**config.mk**
```make
export PLATFORM = ihp-sg13g2
export DESIGN_NAME = and_unit_arbiter
export DESIGN_NICKNAME = d
export VERILOG_FILES = /design/src/rtl/and_arb_pkg.sv /design/src/rtl/rr_picker.sv /design/src/rtl/and_unit_arbiter.sv
export SDC_FILE = /design/constraint.sdc
export NUM_CORES = 1
export LEC_CHECK = 0
export ABC_AREA = 1
export ABC_CLOCK_PERIOD_IN_PS = 3580
export BUFFER_PORTS_ARGS = -buffer_cell sg13g2_buf_4
export CAP_MARGIN = 20
export CORE_MARGIN = 25
export CORE_UTILIZATION = 45
export DETAILED_ROUTE_END_ITERATION = 12
export GPL_TIMING_DRIVEN = 0
export MAX_ROUTING_LAYER = Metal4
export PLACE_DENSITY_LB_ADDON = 0.08
export SLEW_MARGIN = 20
export SYNTH_ARGS = -nofsm -noshare
export SYNTH_HDL_FRONTEND = slang
export SYNTH_HIERARCHICAL = 1
export SYNTH_SLANG_ARGS = --single-unit
```
**constraint.sdc**
```tcl
create_clock -name clk -period 3.58 [get_ports clk]
set_clock_uncertainty 0.15 [all_clocks]
set_input_delay 0.895 -clock clk [delete_from_list [all_inputs] [get_ports clk]]
set_output_delay 0.895 -clock clk [all_outputs]
set_load 0.005 [all_outputs]
```
**src/rtl/and_arb_pkg.sv**
```systemverilog
// Shared types, defaults and the round-robin selection function used by
// the AND-unit arbiter and other shared-resource arbiters.
package and_arb_pkg;

    localparam int DEF_N_REQ = 4;
    localparam int DEF_WIDTH = 1;
    localparam int MAX_REQ   = 8;

    typedef enum logic [1:0] {
        IDLE = 2'd0,
        LOAD = 2'd1,
        EXEC = 2'd2,
        RESP = 2'd3
    } state_t;

    // First set bit of valid at or after ptr, wrapping modulo n; 0 if none set.
    function automatic int unsigned rr_pick(input logic [MAX_REQ-1:0] valid,
                                            input int unsigned        ptr,
                                            input int unsigned        n);
        int unsigned pick;
        int unsigned idx;
        logic        found;
        pick  = 0;
        found = 1'b0;
        for (int unsigned k = 0; k < MAX_REQ; k++) begin
            idx = ptr + k;
            if (idx >= n) begin
                idx = idx - n;
            end
            if (k < n && !found && ((valid >> idx) & MAX_REQ'(1)) != '0) begin
                pick  = idx;
                found = 1'b1;
            end
        end
        return pick;
    endfunction

endpackage

```
**src/rtl/rr_picker.sv**
```systemverilog
// Combinational round-robin priority select: winner index at or after ptr,
// plus a flag telling whether any requester is valid at all.
module rr_picker
    import and_arb_pkg::*;
#(
    parameter  int N_REQ = DEF_N_REQ,
    localparam int ID_W  = $clog2(N_REQ)
) (
    input  logic [N_REQ-1:0] valid,
    input  logic [ID_W-1:0]  ptr,
    output logic [ID_W-1:0]  win,
    output logic             any_valid
);

    assign win       = ID_W'(rr_pick(MAX_REQ'(valid), 32'(ptr), 32'(N_REQ)));
    assign any_valid = |valid;

endmodule

```
**src/rtl/and_unit_arbiter.sv**
```systemverilog
// Round-robin arbiter sharing one external combinational AND unit between
// N_REQ requesters: grant, registered operands, registered tagged result.
module and_unit_arbiter
    import and_arb_pkg::*;
#(
    parameter  int N_REQ = DEF_N_REQ,
    parameter  int WIDTH = DEF_WIDTH,
    localparam int ID_W  = $clog2(N_REQ)
) (
    input  logic                   clk,
    input  logic                   rst_n,
    input  logic [N_REQ-1:0]       req_valid,
    input  logic [N_REQ*WIDTH-1:0] req_a,
    input  logic [N_REQ*WIDTH-1:0] req_b,
    output logic [N_REQ-1:0]       req_ready,
    output logic [WIDTH-1:0]       unit_a,
    output logic [WIDTH-1:0]       unit_b,
    input  logic [WIDTH-1:0]       unit_out,
    output logic                   resp_valid,
    output logic [WIDTH-1:0]       resp_data,
    output logic [ID_W-1:0]        resp_id,
    input  logic                   resp_ready,
    output logic                   busy
);

    logic [1:0]       rst_sync;
    logic             core_rst_n;
    state_t           state;
    logic [ID_W-1:0]  ptr;
    logic [ID_W-1:0]  win_id;
    logic [ID_W-1:0]  pick_win;
    logic             any_valid;
    logic [WIDTH-1:0] sel_a;
    logic [WIDTH-1:0] sel_b;

    // Assert asynchronously, release two clocks after rst_n rises.
    always_ff @(posedge clk or negedge rst_n) begin
        if (!rst_n) begin
            rst_sync <= '0;
        end else begin
            rst_sync <= {rst_sync[0], 1'b1};
        end
    end

    assign core_rst_n = rst_sync[1];

    rr_picker #(
        .N_REQ(N_REQ)
    ) u_picker (
        .valid    (req_valid),
        .ptr      (ptr),
        .win      (pick_win),
        .any_valid(any_valid)
    );

    always_comb begin
        sel_a = '0;
        sel_b = '0;
        for (int i = 0; i < N_REQ; i++) begin
            if (win_id == ID_W'(i)) begin
                sel_a = req_a[i*WIDTH +: WIDTH];
                sel_b = req_b[i*WIDTH +: WIDTH];
            end
        end
    end

    always_ff @(posedge clk or negedge core_rst_n) begin
        if (!core_rst_n) begin
            state      <= IDLE;
            ptr        <= '0;
            win_id     <= '0;
            req_ready  <= '0;
            unit_a     <= '0;
            unit_b     <= '0;
            resp_valid <= 1'b0;
            resp_data  <= '0;
            resp_id    <= '0;
        end else begin
            case (state)
                IDLE: begin
                    if (any_valid) begin
                        win_id    <= pick_win;
                        req_ready <= N_REQ'(1) << pick_win;
                        state     <= LOAD;
                    end
                end
                // Operands are captured on the same edge that completes the grant handshake.
                LOAD: begin
                    unit_a    <= sel_a;
                    unit_b    <= sel_b;
                    req_ready <= '0;
                    state     <= EXEC;
                end
                EXEC: begin
                    resp_data  <= unit_out;
                    resp_id    <= win_id;
                    resp_valid <= 1'b1;
                    state      <= RESP;
                end
                RESP: begin
                    if (resp_ready) begin
                        resp_valid <= 1'b0;
                        ptr        <= (win_id == ID_W'(N_REQ - 1)) ? '0 : win_id + 1'b1;
                        state      <= IDLE;
                    end
                end
                default: state <= IDLE;
            endcase
        end
    end

    assign busy = (state != IDLE);

    // A requester must hold req_valid until its grant has been consumed.
    a_req_held: assert property (@(posedge clk) disable iff (!core_rst_n)
        (state == LOAD) |-> req_valid[win_id]);

endmodule

```
; After elaboration in Yosys (flattened, before gate mapping)
; Cells that the tools add are included.
; W data, S select, Z words.
[word_totals]
register_bits = 18
inputBits = 16
elab_cells = 79
[classes]
addsub = 8
order_cmp = 4
n_eq_ne = 8
shift = 5
muxes = 27
reduce_logical = 17
[ops]
columns = operator, count
row1 = $mux W32, 4
row2 = $shr A4 B32 Y1, 4
row3 = $ge A32 B3 Y1 const B, 3
row4 = $sub A32 B3 Y32 const B, 3
row5 = $mux W2, 7
row6 = $mux W1, 12
row7 = $reduce_and A2 Y1, 5
row8 = $eq A2 B2 Y1 const B, 4
row9 = $pmux W2 S4, 1
row10 = $pmux W4 S2, 1
row11 = $add A2 B2 Y3 const B, 2
row12 = $reduce_bool A2 Y1, 3
row13 = $eq A2 B1 Y1 const B, 2
row14 = $logic_not A2 Y1, 2
row15 = $mux W4, 1
row16 = $ne A2 B2 Y1 const B, 2
row17 = $reduce_or A4 Y1, 1
row18 = $shl A1 B2 Y4 const A, 1
row19 = $sub A2 B3 Y4 const B, 1
row20 = $add A2 B1 Y3 const B, 1
row21 = $ge A2 B3 Y1 const B, 1
row22 = $logic_and A1 B1 Y1, 3
row23 = $logic_not A1 Y1, 3
row24 = $add A2 B1 Y2 const B, 1
row25 = $pmux W1 S2, 1

; Longest topological paths before layout
; Gate-level depths: netlist of run 1.
[depth]
depth_word = 16
depth_mapped = 13
ltp_nobuf = 12

; Hierarchy
; The synthesis of run 1 kept the hierarchy.
[by_module_without_submodules]
columns = module, n_inst, cells_each, area_each_um2, seq_area_each_um2
row1 = and_unit_arbiter, 1, 86, 1460.6, 881.8
row2 = rr_picker, 1, 47, 453.6, 0.0

; Worst setup path before layout of run 1
; Ideal clock, no wire load.
[synth_timing]
kind = input -> register
from = input port req_valid[3]
to = register req_ready[2]
arrival_time_ns = 1.540
required_ns = 3.301
path_slack_ns = 1.761
stages = 11
path_buffers = 0
path_cell_list = inv_1 nand2_1 nand2_2 nor2b_1 nand2b_1 nand2b_1 nand3_1 inv_1 nor2_1 nand3_1 o21ai_1
[synth_via]
elab_chain_len = 14
elab_cells_between_ends = 23
cone_classes = eq/ne: 1 / shift: 5 / mux: 9 / reduce/logical: 8
[synth_lines]
columns = item, line
row1 = start: declaration, and_unit_arbiter.sv:12  ; input logic [N_REQ-1:0] req_valid,
row2 = $shr A4 B32 Y1, and_arb_pkg.sv:30  ; if (k < n && !found && ((valid >> idx) & MAX_REQ'(1)) != '0) begin
row3 = $mux W1, and_arb_pkg.sv:30
row4 = $logic_not A1 Y1, and_arb_pkg.sv:30
row5 = $logic_and A1 B1 Y1, and_arb_pkg.sv:30
row6 = $mux W1, and_arb_pkg.sv:30
row7 = $logic_not A1 Y1, and_arb_pkg.sv:30
row8 = $logic_and A1 B1 Y1, and_arb_pkg.sv:30
row9 = $mux W1, and_arb_pkg.sv:30
row10 = $logic_not A1 Y1, and_arb_pkg.sv:30
row11 = $logic_and A1 B1 Y1, and_arb_pkg.sv:30
row12 = $mux W2 *, and_arb_pkg.sv:30
row13 = named net pick_win[1], and_unit_arbiter.sv:31  ; logic [ID_W-1:0] pick_win;
row14 = $shl A1 B2 Y4 *, and_unit_arbiter.sv:83  ; req_ready <= N_REQ'(1) << pick_win;
row15 = $mux W4 *, and_unit_arbiter.sv:81  ; if (any_valid) begin
row16 = $pmux W4 S2 *, and_unit_arbiter.sv:79  ; case (state)
row17 = end signal: assignment, and_unit_arbiter.sv:83
row18 = end: declaration, and_unit_arbiter.sv:15  ; output logic [N_REQ-1:0] req_ready,
; The timed path passes the listed nets; every way through them passes the cells marked *. The select of a mux whose other input is x is not followed.
; A chain may end at the register's enable or synchronous reset.

; Worst setup path in the final report of run 1
; Ends and elaborated chain as after synthesis.

==> results of run 1 <==
## placed cells by master (no fill, tap or decap)
cell type / n
buf_16: 1
nand4_1: 1
nor2_1: 11
nor2b_1: 5
tiehi: 1
nand2_1: 24
buf_2: 5
xnor2_1: 1
and2_1: 1
inv_8: 2
nor2_2: 4
a21oi_2: 1
nand2b_1: 3
buf_4: 26
nor3_1: 2
nand3_1: 14
or2_1: 1
mux2_1: 1
dfrbpq_1: 18
inv_1: 17
a21oi_1: 3
inv_2: 2
xor2_1: 1
nor3_2: 1
nand2_2: 9
buf_1: 2
o21ai_1: 11
## stage by stage
stage,cell area (um2),hold slack (ns)
5_1_grt,2362,0.06368
3_5_place_dp,2306,0.04242
3_3_place_gp,2292,0.03971
4_1_cts,2362,0.05687
2_1_floorplan,1914,0.03358
6_report,2362,0.05240
## flip-flops by register name (all words and copies together) (netlist names)
| register | count |
|---|---|
| win_id | 2 |
| resp_valid | 1 |
| ptr | 2 |
| resp_id | 2 |
| resp_data | 1 |
| unit_b | 1 |
| unit_a | 1 |
| rst_sync | 2 |
| state | 2 |
| req_ready | 4 |
## worst max-delay path: cells and delay by family
| family | cells | cell delay (ns) |
|---|---|---|
| AOI/OAI and AO/OA | 1 | 0.05 |
| buffers and inverters | 3 | 0.19 |
| and+or+nand+nor | 9 | 0.61 |
## area by class of cell
class / count / area [um2]
Tie cell: 1 / 7.258
Buffer: 1 / 45.36
Timing Repair Buffer: 28 / 391.9
Sequential cell: 18 / 881.8
Inverter: 19 / 132.5
Fill cell: 217 / 1528
Multi-Input combinational cell: 94 / 847.3
Clock buffer: 5 / 45.36
Clock inverter: 2 / 10.89
## per-layer routing
layer   up-vias  global-route usage  wire (um)
Metal5        -                   -          0
Metal4        0                   0         30
Metal3        6             0.05996       1475
Metal2      377             0.09636       1897
Metal1      504                   -          -
## final timing paths
check | to | startpoint | slack (ns)
hold reg to reg | rst_sync[1] | rst_sync[0] | 0.05
min in group asynchronous | resp_valid | rst_sync[1] | 0.18
max in group asynchronous | rst_sync[1] | rst_n | 2.52
setup / recovery | req_ready[2] | req_valid[3] | 1.75
hold / removal | rst_sync[1] | rst_sync[0] | 0.05
setup reg to reg | req_ready[2] | ptr[0] | 2.22
## cells by family after synthesis
group                     Yosys count  synth area share
xor gates and xnor gates            2           0.01517
DFF                                18            0.4607
other                               1          0.003791
AOI/OAI and AO/OA                  15           0.07393
muxes                               1          0.009479
buffers and inverters              20           0.09289
and+or+nand+nor                    76            0.3441
## power breakdown
part / internal, mW / switching, mW
Combinational: 0.172 / 0.182
Sequential: 0.376 / 0.0444
Clock: 0.0294 / 0.0423
==> qor.yml, run 1 <==
rsz0062_at_grt: "false"
holdCritPathClass: "register to register"
worstHoldPathCells: 0
cts_resized: 0
stdcell_count: 168
vias_per_cell: 5.280
netlist_instances: 133
cpPeakStageDelay_ns: 0.11
grt-ovfl-total: 0
route.vias.total: 887
diodes: 0
netlist_area_um2: 1914
synth-main-ff-cell: "dfrbpq_1"
finalMaxSlewViolations: 0
timing.critical_path.to_type: "register"
dpl.cell_count: 161
postCtsSetupBuffers: 0
status: "finished, final reports clean"
layout-drive-gt1-share: 0.3036
drc_errors: 0
synth_common_cells: "24 x nand2_1, 18 x dfrbpq_1, 15 x inv_1, 14 x nand3_1"
die_h_um: 115.2
antenna_found_initial: 0
ctsHoldBuffers: 0
root_buffer: "buf_2"
slowest_stage: "nor2b_1"
first_pass_iters: 4
crit_fanout: 3
worstRegToRegCells: 11
place_congestion: 0.5702
maxSlewHeadroom: 0.9087
tap_cells: 0
worstSetupPathType: "input port to register"
syn2layout_area_growth_pct: 23.41
die_w_um: 115.2
worst_slew_pin_slew_ns: 0.2290
worstPathCellList: "buf_4 > inv_1 > nand2_1 > nand2_2 > nor2b_1 > nor2_1 > nand2_1 > nand2_1 > nor2b_1 > nor2b_1 > inv_1 > nand3_1 > o21ai_1"
grt_start_max_net_pins: 9
synth-seq-cells: 18
core_area_um2: 3890
yosys.area.top_type: "dfrbpq_1"
clock-sinks: 18
worst-endpoint-arrival_ns: 1.74
grt_pass1_wl_mm: 5.709
avgRoutedWirePerCell_um: 20.26
cts_max_level: 2
power.total_mw: 0.8459
drt_iter0_drc: 68
syn_nets: 149
setup_tns_ns: 0
syn_avg_cell_area_um2: 14.39
final_antenna_net_count: 0
post-route-util: 0.6073
grt_use_total: 0.05282
rows: 16
drv_fanout: 0
leakage_nw: 110.7
worstPathRequired_ns: 3.49
wl_mm: 3.403
num_io_pins: 27
setup_viol: 0
power.density_nw_per_um2: 358.1
start_kind: "input port"
cts_tree: "built"
synth_top_area_share: 0.4607
grt_pass1_vias: 931
synth_area_leaders: "dfrbpq_1 46%, nand2_1 9.1%, nand3_1 6.6%, o21ai_1 5.2%, nand2_2 5.1%"
synth.distinct_cells: 24
drv_cap: 0
yosysMostFrequentCell: "nand2_1"
initial_core_util: 0.4921
fin_ws_ns: 1.748
max_clock_freq_mhz: 545.9
die_area_um2: 13280
ys_seq_area_frac: 0.4607
pre_cts_ws_ns: 1.557
finalNetCount: 184
period_share: 0.5117
io_buffers: 26
clockBufferDepth: 2
dpl.hpwl_mm: 2.919
vdd_drop_max_mv: 2.521
clk_latency_ns: 0.18
numCtsBuffers: 5
yosysWarnings: 4
hold_viol_final: 0
fin_crit_ns: 1.832
clk_pin_slew_ns: 0.06
No activity file was read; power rests on OpenSTA's default activity.
==> run 2: changes to the inputs <==
--- a/config.mk
+++ b/config.mk
@@ -6,7 +6,7 @@
 export NUM_CORES = 1
 export LEC_CHECK = 0
 export ABC_AREA = 1
-export ABC_CLOCK_PERIOD_IN_PS = 3580
+export ABC_CLOCK_PERIOD_IN_PS = 1500
 export BUFFER_PORTS_ARGS = -buffer_cell sg13g2_buf_4
 export CAP_MARGIN = 20
 export CORE_MARGIN = 25
==> constraint.sdc (replaced) <==
create_clock -name clk -period 1.5 [get_ports clk]
set_clock_uncertainty 0.15 [all_clocks]
set_input_delay 0.375 -clock clk [delete_from_list [all_inputs] [get_ports clk]]
set_output_delay 0.375 -clock clk [all_outputs]
set_load 0.005 [all_outputs]
==> qor.yml, run 2 (synthesis gave the netlist of run 1 again) <==
status: "finished, final reports clean"
start_kind: "register"
grt-ovfl-total: 0  # unchanged
cts_tree: "built"
rsz0062_at_grt: "false"
slowest_stage: "dfrbpq_2"
core_area_um2: 3890  # unchanged
clock-sinks: 18  # unchanged
netSwitchingPower_mw: 0.6436  # +140%
hold_viol_final: 0  # unchanged
io_buffers: 26  # unchanged
cp_top_family: "simple AND/OR/NAND/NOR gates"
worstPathRequired_ns: 1.41  # -2.08 ns
final_antenna_net_count: 0  # unchanged
routed-wl-metal3_mm: 1.465  # -0.68%
wl_metal4_um: 34  # +13%
p_clk_frac: 0.084  # about the same
antenna_found_initial: 0  # unchanged
final_common_cell: "buf_4"
die_area_um2: 13280  # unchanged
avgRoutedWirePerCell_um: 20.23  # -0.15%
root_buffer: "buf_2"
worstSetupPathType: "register to register"
num_io_pins: 27  # unchanged
syn2layout_area_growth_pct: 24.08
p_int_mw: 1.386  # +140%
tap_cells: 0  # unchanged
clk_pin_slew_ns: 0.06  # about the same
layout-drive-gt1-share: 0.3214  # +0.01786
clockBufferDepth: 2  # unchanged
diodes: 0  # unchanged
seqPwrFrac: 0.496  # about the same
dpl.hpwl_mm: 2.919  # unchanged
wl_mm: 3.398  # -0.15%
grt_pass1_wl_mm: 5.709  # unchanged
leakage_nw: 110.5  # -0.14%
drv_fanout: 0  # unchanged
die_h_um: 115.2  # unchanged
place_congestion: 0.5702  # unchanged
multi_input_area_um2: 858.2  # +1.3%
fillers: 214  # -1.4%
worst-endpoint-arrival_ns: 1.19  # -0.55 ns
ctsHoldBuffers: 0  # unchanged
design_area_um2: 2375  # +0.54%
setup_tns_ns: 0  # unchanged
worst_path_most_repeated_cell: "nand3_1"
worst_slew_pin_slew_ns: 0.2289  # -0.0001256 ns
largest_register_ffs: 4  # unchanged
cp.buffers_inverters: 3  # unchanged
fin_crit_ns: 1.288
grt_use_total: 0.05282  # unchanged
route.vias.total: 886  # -0.11%
seq_area_um2: 883.6  # +0.21%
max_clock_freq_mhz: 776.4
p_comb_frac: 0.420  # +0.002
drc_errors: 0  # unchanged
power.density_nw_per_um2: 854.6  # +140%
switching_share: 0.3171  # -0.0005829
finalNetCount: 184  # unchanged
power.total_mw: 2.030  # +140%
die_w_um: 115.2  # unchanged
maxSlewHeadroom: 0.9087  # about the same
grt_start_max_net_pins: 9  # unchanged
crit_fanout: 8  # +5
initial_core_util: 0.4921  # unchanged
cpPeakStageDelay_ns: 0.21  # +0.10 ns
cts_max_level: 2  # unchanged
vias_per_cell: 5.274  # -0.11%
first_pass_iters: 4  # unchanged
layout_common_cells: "26 x buf_4, 24 x nand2_1, 17 x inv_1, 17 x dfrbpq_1, 14 x nand3_1"
dpl_cell_area_um2: 2306  # unchanged
drt_iter0_drc: 61  # -10%
holdCritPathClass: "register to register"
largest-register: "req_ready"
period_share: 0.8587
numCtsBuffers: 5  # unchanged
drv_cap: 0  # unchanged
clk_latency_ns: 0.18  # about the same
finalMaxSlewViolations: 0  # unchanged
wl_metal2_mm: 1.897  # unchanged
timing.critical_path.to_type: "register"
vdd_drop_max_mv: 6.046  # +140%
worstPathCellList: "buf_16 > inv_8 > nand2_1 > nand2_2 > nand2_2 > nor2_2 > nand3_1 > nand3_1 > inv_1 > nor2_1 > nand3_1 > o21ai_1"
grt_pass1_vias: 931  # unchanged
rows: 16  # unchanged
setup_viol: 0  # unchanged
-- run 2: routing by layer --
layer / vias up / track usage / part of all wire
Metal4: 0 / 0 / 0.010
Metal5: - / - / 0
Metal1: 503 / - / -
Metal2: 374 / 0.09636 / 0.56
Metal3: 9 / 0.05996 / 0.43
-- run 2: cell type report --
type                    count  area share
multi-input cells          94      0.3613
clock buffers               5     0.01910
inverters                  19     0.05577
plain buffers               1     0.01910
clock inverters             2    0.004584
repair buffers             28      0.1650
tie cells                   1    0.003056
flip-flops and latches     18      0.3720
-- run 2: repair_timing --
action	4_1_cts	5_1_grt
gates resized for setup	0	3
endpoints found under the setup margin	0	3
setup buffers	0	0
-- run 2: path summary, 6_finish.rpt --
check                                  from           end  slack, ns  depth (start not counted)
worst min-delay path            rst_sync[0]   rst_sync[1]       0.05                          0
min in group asynchronous       rst_sync[1]    resp_valid       0.18                          0
worst min register to register  rst_sync[0]   rst_sync[1]       0.05                          0
worst max-delay path                 ptr[0]  req_ready[2]       0.21                         12
max in group asynchronous       rst_sync[1]      state[0]       0.47                          2
worst max register to register       ptr[0]  req_ready[2]       0.21                         12
-- run 2: metrics by stage --
step	hold WS (ns)	worst slack [ns]	util	instances
final	0.05238	0.2120	0.6105	168
after global routing	0.06370	0.02542	0.6105	168
after CTS	0.05687	0.1340	0.6073	168
after detailed placement	0.04242	-0.002965	0.5928	161
after global placement	0.03971	0.03297	0.5891	159
after floorplan	0.03358	0.2012	-	133
-- run 2: power by group through the flow --
stage,Clock [mW],Sequential [mW],Combinational (mW)
CTS,0.175,1.01,0.853
floorplan,0,1.00,0.575
global placement,0,1.02,0.820
finish,0.171,1.01,0.852
global route,0.198,1.02,0.966
detailed placement,0,1.02,0.845
==> run 3: changes to the inputs <==
--- a/config.mk
+++ b/config.mk
@@ -6,9 +6,9 @@
 export NUM_CORES = 1
 export LEC_CHECK = 0
 export ABC_AREA = 1
-export ABC_CLOCK_PERIOD_IN_PS = 1500
+export ABC_CLOCK_PERIOD_IN_PS = 1300
 export BUFFER_PORTS_ARGS = -buffer_cell sg13g2_buf_4
-export CAP_MARGIN = 20
+export CAP_MARGIN = 10
 export CORE_MARGIN = 25
 export CORE_UTILIZATION = 45
 export DETAILED_ROUTE_END_ITERATION = 12
==> constraint.sdc (replaced) <==
create_clock -name clk -period 1.3 [get_ports clk]
set_clock_uncertainty 0.15 [all_clocks]
set_input_delay 0.325 -clock clk [delete_from_list [all_inputs] [get_ports clk]]
set_output_delay 0.325 -clock clk [all_outputs]
set_load 0.005 [all_outputs]
==> qor.yml, run 3 (synthesis gave the netlist of run 1 again) <==
cts_max_level: 2  # unchanged
wl_mm: 3.444  # +1.4%
antenna_found_initial: 0  # unchanged
start_kind: "register"
largest-register: "req_ready"
routed-wl-metal3_mm: 1.474  # +0.61%
worstPathRequired_ns: 1.21  # -0.20 ns
rsz0062_at_grt: "true"
vias_per_cell: 5.283  # +0.18%
p_int_mw: 1.648  # +19%
syn2layout_area_growth_pct: 26.73
largest_register_ffs: 4  # unchanged
place_congestion: 0.5702  # unchanged
dpl.hpwl_mm: 2.919  # unchanged
setup_viol: 0  # unchanged
final_antenna_net_count: 0  # unchanged
diodes: 0  # unchanged
die_h_um: 115.2  # unchanged
layout-drive-gt1-share: 0.3410  # +0.01961
max_clock_freq_mhz: 791.3  # +1.9%
switching_share: 0.3188  # +0.001647
post-route-util: 0.6236  # +0.01306
holdCritPathClass: "register to register"
grt_pass1_wl_mm: 5.709  # unchanged
worst_path_most_repeated_cell: "nand2_1"
root_buffer: "buf_2"
layout_common_cells: "26 x buf_4, 23 x nand2_1, 16 x inv_1, 16 x dfrbpq_1, 14 x nand3_1"
r2r_slack_ns: 0.04  # -0.18 ns
cts_tree: "built"
drv_fanout: 0  # unchanged
worstSetupPathType: "register to register"
drt_iter0_drc: 70  # +15%
num_io_pins: 27  # unchanged
clock-sinks: 18  # unchanged
initial_core_util: 0.4921  # unchanged
io_buffers: 26  # unchanged
stdcell_count: 173  # +3.0%
timing.critical_path.to_type: "register"
netSwitchingPower_mw: 0.7711  # +20%
worstPathCellList: "buf_16 > inv_8 > nand2_1 > nand2_2 > nand2_1 > nand2_2 > inv_2 > nand2_1 > nand2_1 > nor2b_2 > buf_1 > nand3_1 > o21ai_1"
finalNetCount: 189  # +2.7%
hold_viol_final: 0  # unchanged
dpl.cell_count: 161  # unchanged
drc_errors: 0  # unchanged
first_pass_iters: 4  # unchanged
avgRoutedWirePerCell_um: 19.91  # -1.6%
clockBufferDepth: 2  # unchanged
final_common_cell: "buf_4"
seqPwrFrac: 0.482  # -0.014
power.total_mw: 2.419  # +19%
clk_latency_ns: 0.18  # about the same
grt_pass1_vias: 932  # +0.11%
crit_fanout: 8  # unchanged
power.density_nw_per_um2: 997.3  # +17%
numCtsBuffers: 5  # unchanged
drv_cap: 0  # unchanged
route.vias.total: 914  # +3.2%
clk_pin_slew_ns: 0.06  # about the same
wl_metal4_um: 51  # +50%
grt_use_total: 0.05282  # unchanged
slowest_stage: "dfrbpq_2"
tap_cells: 0  # unchanged
fin_crit_ns: 1.264  # -0.02426 ns
fillers: 212  # -0.93%
worst-endpoint-arrival_ns: 1.17  # -0.02 ns
vdd_drop_max_mv: 7.044  # +17%
grt-ovfl-total: 0  # unchanged
grt_start_max_net_pins: 9  # unchanged
finalMaxSlewViolations: 0  # unchanged
period_share: 0.9721  # +0.1134
worst_slew_pin_slew_ns: 0.2287  # -0.0001700 ns
wl_metal2_mm: 1.918  # +1.1%
maxSlewHeadroom: 0.9088  # about the same
die_w_um: 115.2  # unchanged
leakage_nw: 107.9  # -2.4%
die_area_um2: 13280  # unchanged
rows: 16  # unchanged
p_comb_frac: 0.437  # +0.017
core_area_um2: 3890  # unchanged
cpPeakStageDelay_ns: 0.21  # about the same
status: "finished, final reports clean"
p_clk_frac: 0.081  # -0.003
run 3: final cells by class:
type | count | area, um2 | area share
sequential | 18 | 885.4 | 0.3650
multi-input combinational | 94 | 869.1 | 0.3583
timing repair buffer | 33 | 428.2 | 0.1765
inverter | 19 | 134.3 | 0.05535
clock buffer | 5 | 45.36 | 0.01870
buffer | 1 | 45.36 | 0.01870
clock inverter | 2 | 10.89 | 0.004488
tie | 1 | 7.258 | 0.002992
run 3: metal layers:
layer   GRT usage  part of all wire
Metal3    0.05996              0.43
Metal5          -                 0
Metal4          0             0.015
Metal2    0.09636              0.56
run 3: what timing repair did:
item | CTS | global route
hold buffers | 0 | 0
setup endpoints to repair | 5 | 5
resized for setup | 4 | 4
setup buffers | 0 | 5
pin swaps | 1 | 8
cloned | 0 | 0
run 3: through the flow:
step / worst slack [ns] / hold WS [ns] / instance area, um2 / TNS (ns)
2_1_floorplan: 0.05119 / 0.03358 / 1914 / 0
3_5_place_dp: -0.1530 / 0.04242 / 2306 / -0.6057
6_report: 0.03624 / 0.05238 / 2426 / 0
5_1_grt: -0.1260 / 0.06370 / 2426 / -0.5210
3_3_place_gp: -0.1170 / 0.03971 / 2292 / -0.4372
4_1_cts: 0.01046 / 0.05688 / 2379 / 0
run 3: power by group through the flow:
stage	registers, mW	logic [mW]	clock network, mW
after floorplan	1.15	0.664	0
after global placement	1.17	0.946	0
after global routing	1.19	1.19	0.229
after CTS	1.17	1.00	0.202
after detailed placement	1.17	0.976	0
final	1.16	1.06	0.197
run 3: worst paths after layout:
check | start | endpoint | depth (start not counted)
min in group asynchronous | rst_n | rst_sync[0] | 1
min reg2reg | rst_sync[0] | rst_sync[1] | 0
max reg2reg | ptr[0] | req_ready[3] | 13
max | ptr[0] | req_ready[3] | 13
min | rst_sync[0] | rst_sync[1] | 0
max in group asynchronous | rst_sync[1] | state[0] | 2
run 3: worst max-delay path: cells and delay by family, from the launching register on:
kind | cells | cell delay, ns
AOI/OAI and AO/OA | 1 | 0.05
buffers and inverters | 4 | 0.25
DFF | 1 | 0.21
and+or+nand+nor | 8 | 0.48
